<file path="config.mk">
export PLATFORM = ihp-sg13g2
export DESIGN_NAME = shift_sequencer
export DESIGN_NICKNAME = d
export VERILOG_FILES = /design/src/rtl/shift_sequencer.sv
export SDC_FILE = /design/constraint.sdc
export NUM_CORES = 1
export LEC_CHECK = 0
export ABC_CLOCK_PERIOD_IN_PS = 1100
export BUFFER_PORTS_ARGS = -buffer_cell sg13g2_buf_1
export CAP_MARGIN = 0
export CORE_MARGIN = 18
export CORE_UTILIZATION = 39
export CTS_CLUSTER_DIAMETER = 50
export CTS_CLUSTER_SIZE = 7
export DETAILED_ROUTE_END_ITERATION = 8
export SYNTH_ARGS = -nofsm -noshare
export SYNTH_HDL_FRONTEND = slang
export SYNTH_SLANG_ARGS = --single-unit
</file>
<file path="constraint.sdc">
create_clock -name clk -period 1.1 [get_ports clk]
set_input_delay 0.055 -clock clk [delete_from_list [all_inputs] [get_ports clk]]
set_output_delay 0.055 -clock clk [all_outputs]
set_load 0.02 [all_outputs]
</file>
<file path="src/rtl/shift_sequencer.sv">
// Multi-cycle shift unit: decodes a shift instruction, then shifts one bit per
// clock until the loaded count expires, publishing the value with a done pulse.
module shift_sequencer #(
    parameter int WIDTH = 16,
    parameter int AMT_W = 4
) (
    input  logic             clk,
    input  logic             rst_n,
    input  logic             start,
    input  logic [3:0]       opcode,
    input  logic [3:0]       ffield,
    input  logic [AMT_W-1:0] amount,
    input  logic [WIDTH-1:0] data_in,
    output logic [1:0]       sh_op,
    output logic             busy,
    output logic             done,
    output logic [WIDTH-1:0] result
);

    localparam logic [1:0] ST_IDLE  = 2'd0;
    localparam logic [1:0] ST_SHIFT = 2'd1;
    localparam logic [1:0] ST_DONE  = 2'd2;

    localparam logic [1:0] OP_PASS = 2'b00;
    localparam logic [1:0] OP_SLL  = 2'b01;
    localparam logic [1:0] OP_SRL  = 2'b10;
    localparam logic [1:0] OP_SRA  = 2'b11;

    localparam logic [AMT_W-1:0] CNT_ONE = AMT_W'(1);

    logic [1:0]       state_q, state_d;
    logic [1:0]       op_q, op_d;
    logic [AMT_W-1:0] cnt_q, cnt_d;
    logic [WIDTH-1:0] work_q, work_d;
    logic [WIDTH-1:0] result_q, result_d;
    logic [1:0]       dec_op;

    always_comb begin
        dec_op = OP_PASS;
        if (opcode == 4'b0000) begin
            case (ffield)
                4'b1000: dec_op = OP_SLL;
                4'b1001: dec_op = OP_SRL;
                4'b1010: dec_op = OP_SRA;
                default: dec_op = OP_PASS;
            endcase
        end
    end

    always_comb begin
        // NOTE: every signal gets a default first so no path infers a latch.
        state_d  = state_q;
        op_d     = op_q;
        cnt_d    = cnt_q;
        work_d   = work_q;
        result_d = result_q;
        case (state_q)
            ST_IDLE: begin
                if (start) begin
                    work_d  = data_in;
                    op_d    = dec_op;
                    cnt_d   = (dec_op == OP_PASS) ? '0 : amount;
                    state_d = ST_SHIFT;
                end
            end
            ST_SHIFT: begin
                if (cnt_q != '0) begin
                    cnt_d = cnt_q - CNT_ONE;
                    // Bits leaving the register are dropped; no rotation.
                    case (op_q)
                        OP_SLL:  work_d = {work_q[WIDTH-2:0], 1'b0};
                        OP_SRL:  work_d = {1'b0, work_q[WIDTH-1:1]};
                        OP_SRA:  work_d = {work_q[WIDTH-1], work_q[WIDTH-1:1]};
                        default: work_d = work_q;
                    endcase
                end else begin
                    result_d = work_q;
                    state_d  = ST_DONE;
                end
            end
            ST_DONE: state_d = ST_IDLE;
            default: state_d = ST_IDLE;
        endcase
    end

    always_ff @(posedge clk or negedge rst_n) begin
        if (!rst_n) begin
            state_q  <= ST_IDLE;
            op_q     <= OP_PASS;
            cnt_q    <= '0;
            work_q   <= '0;
            result_q <= '0;
        end else begin
            // NOTE: non-blocking so every flop samples pre-edge values.
            state_q  <= state_d;
            op_q     <= op_d;
            cnt_q    <= cnt_d;
            work_q   <= work_d;
            result_q <= result_d;
        end
    end

    assign busy   = (state_q == ST_SHIFT);
    assign done   = (state_q == ST_DONE);
    assign sh_op  = (state_q == ST_IDLE) ? OP_PASS : op_q;
    assign result = result_q;

endmodule

</file>
==> results of run 1 <==
sequential cells by signal (all words and copies together), names as in the netlist:
register  flops
cnt_q         4
op_q          2
result       16
state_q       2
work_q       16
cells in the final DEF, fill, tap and decap left out, types with 2 or more instances in the layout:
cell           synthesis  layout
dlygate4sd3_1          0       2
buf_4                  0      13
mux2_1                32      32
nor2b_1               18      18
or3_1                  2       2
nand4_1                3       3
buf_2                  1       7
o21ai_1               18      18
nand2_1               20      20
inv_1                  3       3
nand2b_1               3       3
nor2_2                 2       2
a21oi_1               17      17
nand3_1                5       5
nor2_1                 7       7
a22oi_1                3       3
nor3_1                 2       2
a21o_1                 2       2
dfrbpq_1              40      40
buf_1                  7      72
power by group through the flow:
| stage | Combinational, mW | Sequential [mW] | Clock [mW] |
|---|---|---|---|
| after CTS | 1.90 | 3.18 | 0.632 |
| after floorplan | 1.39 | 3.26 | 0 |
| after global placement | 1.88 | 3.20 | 0 |
| after global routing | 2.17 | 3.24 | 0.692 |
| after detailed placement | 1.89 | 3.21 | 0 |
| final | 1.94 | 3.17 | 0.614 |
tightest hold or removal path, cell delays in order:
cell and delay [ns]:
buf_1 0.05, a21oi_1 0.07, a221oi_1 0.07
per-layer routing:
layer	share of wire (%)	routed length (um)	vias to the layer above	track usage, %
Metal1	-	-	884	-
Metal5	0	0	-	0
Metal2	51	3380	693	13.2
Metal4	0.90	60	0	0
Metal3	48	3210	21	9.30
worst min path at each step:
stage	end	slack, ns	startpoint	depth (start not counted)
after floorplan	cnt_q[0]	0.15	rst_n	0
after global placement	cnt_q[1]	0.23	amount[1]	3
after detailed placement	cnt_q[1]	0.23	amount[1]	3
after CTS	cnt_q[3]	0.04	amount[3]	3
after global routing	op_q[0]	0.05	ffield[0]	3
final	cnt_q[3]	0.05	amount[3]	3
final cells by class:
| type | count | area (um^2) | share of cell area, % |
|---|---|---|---|
| multi-input cells | 142 | 1600 | 36.4 |
| inverters | 4 | 34.5 | 0.783 |
| flip-flops and latches | 40 | 1960 | 44.5 |
| clock buffers | 9 | 131 | 2.97 |
| repair buffers | 85 | 677 | 15.4 |
cell families after synthesis:
logic type             count (synthesis)  synth area share [%]
AO/OA/AOI/OAI                         41                  10.3
multiplexers                          32                  15.4
XOR/XNOR                               1                 0.385
buffers and inverters                 16                  5.58
AND/OR/NAND/NOR                       68                  16.4
flip-flops                            40                  51.9
what timing repair did:
| action | in CTS | in global routing |
|---|---|---|
| hold buffers | 2 | 0 |
| endpoints found under the hold margin | 2 | 0 |
| gates resized for setup | 0 | 8 |
| setup endpoints to repair | 0 | 28 |
| setup buffers | 0 | 4 |
metrics by stage:
stage / cells / area, um^2
6_report: 280 / 4400
5_1_grt: 280 / 4400
4_1_cts: 276 / 4350
3_5_place_dp: 265 / 4190
3_3_place_gp: 265 / 4190
2_1_floorplan: 198 / 3770
==> metrics.cfg, run 1 <==
[layout]
antennaDiodeCount=0
fillers=555
layout-drive-gt1-share_pct=9.64
area.growth.synth_to_final_pct=16.7
nets=313
fin_util_pct=47.6

[critical_path]
path_cells=nand2b_2 > inv_8 > nand2_2 > or3_1 > buf_4 > mux2_1
worst-path-max-fanout=8
reg2reg_slack_ns=0.09
ff2ff_path_depth=6
crit_type=flop to flop
path_buf_inv=2
arrival_ns=1.12
slowest_delay_ns=0.22
cpLargestDelayFamily=simple AND/OR/NAND/NOR gates
required_ns=1.21
crit_cells=6
reg2reg_to=result[6]
slowest_stage=dfrbpq_1
critPathLaunchType=flop
cp-endpoint=result[6]
cp-startpoint=state_q[0]
endpoint_kind=flop
reg2reg_from=state_q[0]

[grt]
grt_pass1_wl_um=10700
track_usage_pct=5.51
grt_pass1_vias=1731
grt_max_degree=9
grt_antenna_before_repair=0
grt_remaining_overflow=0

[floorplan]
dieArea_um2=18000
tap_cells=0
start_util_pct=40.8
io_pins=51
core_um2=9250
rows=25
die_y_um=134
die_w_um=134

[placed_design]
preCtsSetupSlack_ns=0.0383
gp_congestion=0.540
portBuffers=50
hpwl_um=5300

[logic_synthesis]
postSynthAreaPerCell_um2=19.1
ys.flop_type=dfrbpq_1
synth.cell_area_um2=3770
synth_top_area_share_pct=51.9
synth_cell_types=29
ys_seq_elements=40
syn_nets=229
synth_most_common_cell=dfrbpq_1
ys_seq_area_share_pct=51.9
synth_area_leaders=dfrbpq_1, mux2_1, nor2b_1
ys_warn_count=1
yosysTopAreaCell=dfrbpq_1
postSynthCellCount=198
synth_common_cells=dfrbpq_1, mux2_1, nand2_1

[pwr]
power_density_nw_per_um2=1300
seq_power_share_pct=55.4
peakVddDrop_uv=11500
swShare_pct=27.3
power.internal_mw=4.16
p_comb_share_pct=33.9
switching_power_mw=1.57
p_clk_share_pct=10.7
p_leak_nw=326
p_total_mw=5.73

[sta]
min_period_over_period_pct=91.9
setup_tns_ns=0
rsz0062_at_grt=false
layout_setup_ws_ns=0.0889
hold_slack_ns=0.0512
fmax_ghz=0.989
setup_viol=0
slew_violations=0
worstMarginPinSlew_ns=0.225
hold_viol_final=0
min_period_ns=1.01
drv_fanout=0
finalClockSkew_ns=0.00505
max-slew-margin-rel_pct=91.0

[hold_path]
worst_hold_path_type=primary input to flop

[drt]
drc=0
drt_wl_total_um=6650
first_pass_iters=4
via_per_inst=5.71
wl_per_cell_um=23.7
via_count=1598
drt_iter0_markers=89
ant_nets=0

[clock_tree]
cts_tree=done
clkSinkCount=40
clk_pin_slew_ns=0.04
insertion_delay_ns=0.23
cts_buffers=9
cts_root_buf=buf_4
clockBufferDepth=2
htree_levels=3

[job]
drv_cap=0

[status]
status=finished, final reports clean

(Power assumes the default switching activity.)
==> inputs of run 2 (changes only) <==
- CORE_ASPECT_RATIO: unset -> 0.7
==> run 2 against run 1 <==
Against the previous run: sequential power about the same; register-to-register slack worse by 0.02 ns; core utilization down 0.28 points; total power up 0.14%; via count down 3.6%; critical endpoint is now result[15].
==> metrics.cfg, run 2 (synthesis gave the netlist of run 1 again) <==
[sta]
min_period_ns=1.03
slew_violations=0
finalClockSkew_ns=0.00344
worstMarginPinSlew_ns=0.226
setup_viol=0
hold_viol_final=0
rsz0062_at_grt=false
fmax_ghz=0.969
hold_slack_ns=0.00866
min_period_over_period_pct=93.8
max-slew-margin-rel_pct=91.0
setup_tns_ns=0
drv_fanout=0

[clock_tree]
cts_buffers=9
htree_levels=3
cts_root_buf=buf_4
clkSinkCount=40
clk_pin_slew_ns=0.04
cts_tree=done
cts_post_setup_buffers_inserted=0
clockBufferDepth=2
insertion_delay_ns=0.22

[drt]
drt_wl_total_um=6580
ant_nets=0
drc=0
via_count=1540
via_per_inst=5.58
wl_per_cell_um=23.8
first_pass_iters=4
drt_iter0_markers=80

[placed_design]
placed_cells=266
hpwl_um=5350
portBuffers=50
place_area_um2=4230
gp_congestion=0.544

[floorplan]
die_w_um=154
dieArea_um2=18200
io_pins=51
start_util_pct=40.6
die_y_um=118
tap_cells=0
rows=21
core_um2=9300

[pwr]
p_leak_nw=327
power_density_nw_per_um2=1300
p_total_mw=5.73
peakVddDrop_uv=17400

[grt]
grt_antenna_before_repair=0
grt_remaining_overflow=0
grt_pass1_vias=1676
grt_max_degree=9
grt_pass1_wl_um=10400
track_usage_pct=5.22

[critical_path]
arrival_ns=1.14
critPathLaunchType=flop
required_ns=1.20
endpoint_kind=flop
crit_type=flop to flop
worst-path-max-fanout=8

[hold_path]
worst_hold_path_type=primary input to flop

[layout]
design_area_um2=4400
area.growth.synth_to_final_pct=16.6
nets=309
final_common_cell=buf_1
final_cell_mix=buf_1, dfrbpq_1, mux2_1
antennaDiodeCount=0
layout-drive-gt1-share_pct=9.78
finalNonFillerCells=276

[job]
drv_cap=0

[status]
status=finished, final reports clean

-- run 2: cell count changes in the layout (fill, tap and decap cells not counted) --
| cell | before | now |
|---|---|---|
| buf_8 | 0 | 3 |
| buf_4 | 13 | 11 |
| buf_2 | 7 | 6 |
| buf_1 | 72 | 69 |
| dlygate4sd3_1 | 2 | 1 |
-- run 2: repair_timing --
action / CTS / global route
hold buffers: 1 / 0
setup endpoints to repair: 0 / 23
gates resized for setup: 0 / 6
hold endpoints to repair: 1 / 0
-- run 2: per-layer routing --
layer / share of wire [%] / track usage (%) / wire length, um
Metal5: 0 / 0 / 0
Metal4: 0.64 / 0 / 42
Metal3: 54 / 10.0 / 3550
Metal2: 45 / 10.9 / 2980
-- run 2: per-stage QoR --
stage / worst slack [ns] / util [%]
final: 0.0681 / 47.3
after detailed placement: 0.0436 / 45.5
after floorplan: 0.0814 / -
after global placement: 0.0321 / 45.5
after global routing: 0.00215 / 47.3
after CTS: 0.0214 / 47.0
-- run 2: final cells by class --
cell class | instances | area, um^2
Fill cell | 561 | 4900
Timing Repair Buffer | 81 | 671
Clock buffer | 9 | 131
Sequential cell | 40 | 1960
Inverter | 4 | 34.5
Multi-Input combinational cell | 142 | 1600
-- run 2: report_power, final --
part           internal, mW  switching, mW
sequential             2.86          0.285
clock                 0.299          0.301
combinational          1.00          0.981
total                  4.17           1.57
-- run 2: worst paths after layout --
path	start	endpoint	slack, ns	depth (start not counted)
max	state_q[1]	result[15]	0.07	6
min	amount[2]	cnt_q[2]	0.009	3
max reg2reg	state_q[1]	result[15]	0.07	6
min reg2reg	result[5]	result[5]	0.32	1
max in group asynchronous	rst_n	work_q[3]	0.66	3
min in group asynchronous	rst_n	result[13]	0.08	1
-- run 2: worst max-delay path, cell delays in order (launching register included) --
cell      delay [ns]
dfrbpq_1        0.19
nand2b_2        0.17
inv_8           0.04
nand2_2         0.05
or3_1           0.18
buf_4           0.13
mux2_1          0.14
==> inputs of run 3 (changes only) <==
- RECOVER_POWER: unset -> 100
==> run 3 against run 2 <==
Against the previous run: combinational power about the same; via count up 0.65%; flip-flop and latch count unchanged; largest cell class unchanged.
==> metrics.cfg, run 3 (synthesis gave the netlist of run 1 again) <==
[layout]
final_common_cell=buf_1
antennaDiodeCount=0
layout-drive-gt1-share_pct=9.06
nets=309
finalNonFillerCells=276
final_cell_mix=buf_1, dfrbpq_1, mux2_1
area.growth.synth_to_final_pct=16.1

[floorplan]
rows=21
die_w_um=154
io_pins=51
core_um2=9300
dieArea_um2=18200
tap_cells=0
die_y_um=118
start_util_pct=40.6

[critical_path]
slowest_stage=dfrbpq_1
reg2reg_from=cnt_q[1]
endpoint_kind=flop
cp-startpoint=cnt_q[1]
worst-path-max-fanout=8
crit_cells=5
path_buf_inv=1
slowest_delay_ns=0.21
reg2reg_to=result[15]
cpLargestDelayFamily=simple AND/OR/NAND/NOR gates
reg2reg_slack_ns=0.08
crit_type=flop to flop
ff2ff_path_depth=5
required_ns=1.20
path_cells=nor2_1 > nand2_2 > or3_1 > buf_4 > mux2_1
arrival_ns=1.13
critPathLaunchType=flop

[sta]
slew_violations=0
rsz0062_at_grt=false
drv_fanout=0
finalClockSkew_ns=0.00344
max-slew-margin-rel_pct=91.0
setup_tns_ns=0
hold_viol_final=0
setup_viol=0
fmax_ghz=0.978
worstMarginPinSlew_ns=0.226
min_period_ns=1.02
min_period_over_period_pct=92.9

[pwr]
p_leak_nw=327
power_density_nw_per_um2=1310
peakVddDrop_uv=17400
p_total_mw=5.73

[drt]
drc=0
wl_per_cell_um=23.9
wl_metal2_um=2970
drt_wl_total_um=6590
first_pass_iters=4
drt_iter0_markers=57
ant_nets=0
wl_metal4_um=52
metal3_length_um=3560
via_per_inst=5.62
via_count=1550

[job]
drv_cap=0

[clock_tree]
insertion_delay_ns=0.22
cts_root_buf=buf_4
htree_levels=3
clockBufferDepth=2
clk_pin_slew_ns=0.04
cts_post_setup_buffers_inserted=0
cts_buffers=9
clkSinkCount=40
cts_tree=done

[grt]
grt_pass1_vias=1676
grt_remaining_overflow=0
grt_max_degree=9
track_usage_pct=5.22
grt_pass1_wl_um=10400
grt_antenna_before_repair=0

[placed_design]
portBuffers=50
placed_cells=266
gp_congestion=0.544
hpwl_um=5350

[hold_path]
worstHoldStart=amount[2]
holdPathEnd=cnt_q[2]
whs_path_depth=3
worst_hold_path_type=primary input to flop

[status]
status=finished, final reports clean

==> run 3: area by class of cell <==
| class | count | area [um^2] |
|---|---|---|
| fill | 564 | 4920 |
| timing repair buffer | 81 | 655 |
| sequential | 40 | 1960 |
| multi-input combinational | 142 | 1600 |
| inverter | 4 | 34.5 |
| clock buffer | 9 | 131 |
==> run 3: repair_timing <==
item                       in CTS  in global routing
hold buffers                    1                  0
gates resized for setup         0                  6
setup endpoints to repair       0                 23
hold endpoints to repair        1                  0
==> run 3: power breakdown <==
| part | internal (mW) | total, mW | switching, mW |
|---|---|---|---|
| clock | 0.299 | 0.601 | 0.301 |
| combinational | 0.999 | 1.98 | 0.981 |
| sequential | 2.86 | 3.15 | 0.283 |
| total | 4.16 | 5.73 | 1.57 |
==> run 3: worst max-delay path by stage <==
stage / endpoint / slack, ns
after floorplan: result[10] / 0.08
after global placement: result[13] / 0.03
after detailed placement: result[11] / 0.04
after CTS: result[15] / 0.02
after global routing: result[15] / 0.01
final: result[15] / 0.08
==> run 3: tightest hold or removal path: stages <==
cell and delay (ns):
buf_1 0.05, nand2_1 0.04, a22oi_1 0.05
==> run 3: metal layers <==
| layer | global-route usage (%) | part of all wire, % | up-vias |
|---|---|---|---|
| Metal1 | - | - | 882 |
| Metal3 | 10.0 | 54 | 10 |
| Metal4 | 0 | 0.79 | 0 |
| Metal2 | 10.9 | 45 | 658 |
| Metal5 | 0 | 0 | - |
==> run 3: through the flow <==
stage                     hold WS, ns  cell area, um^2  utilization (%)  worst slack (ns)
after floorplan                 0.152             3770                -            0.0814
after global placement          0.225             4230             45.5            0.0321
after detailed placement        0.226             4230             45.5            0.0436
after CTS                    0.000574             4370             47.0            0.0214
after global routing           0.0281             4380             47.1            0.0124
final                         0.00866             4380             47.1            0.0776
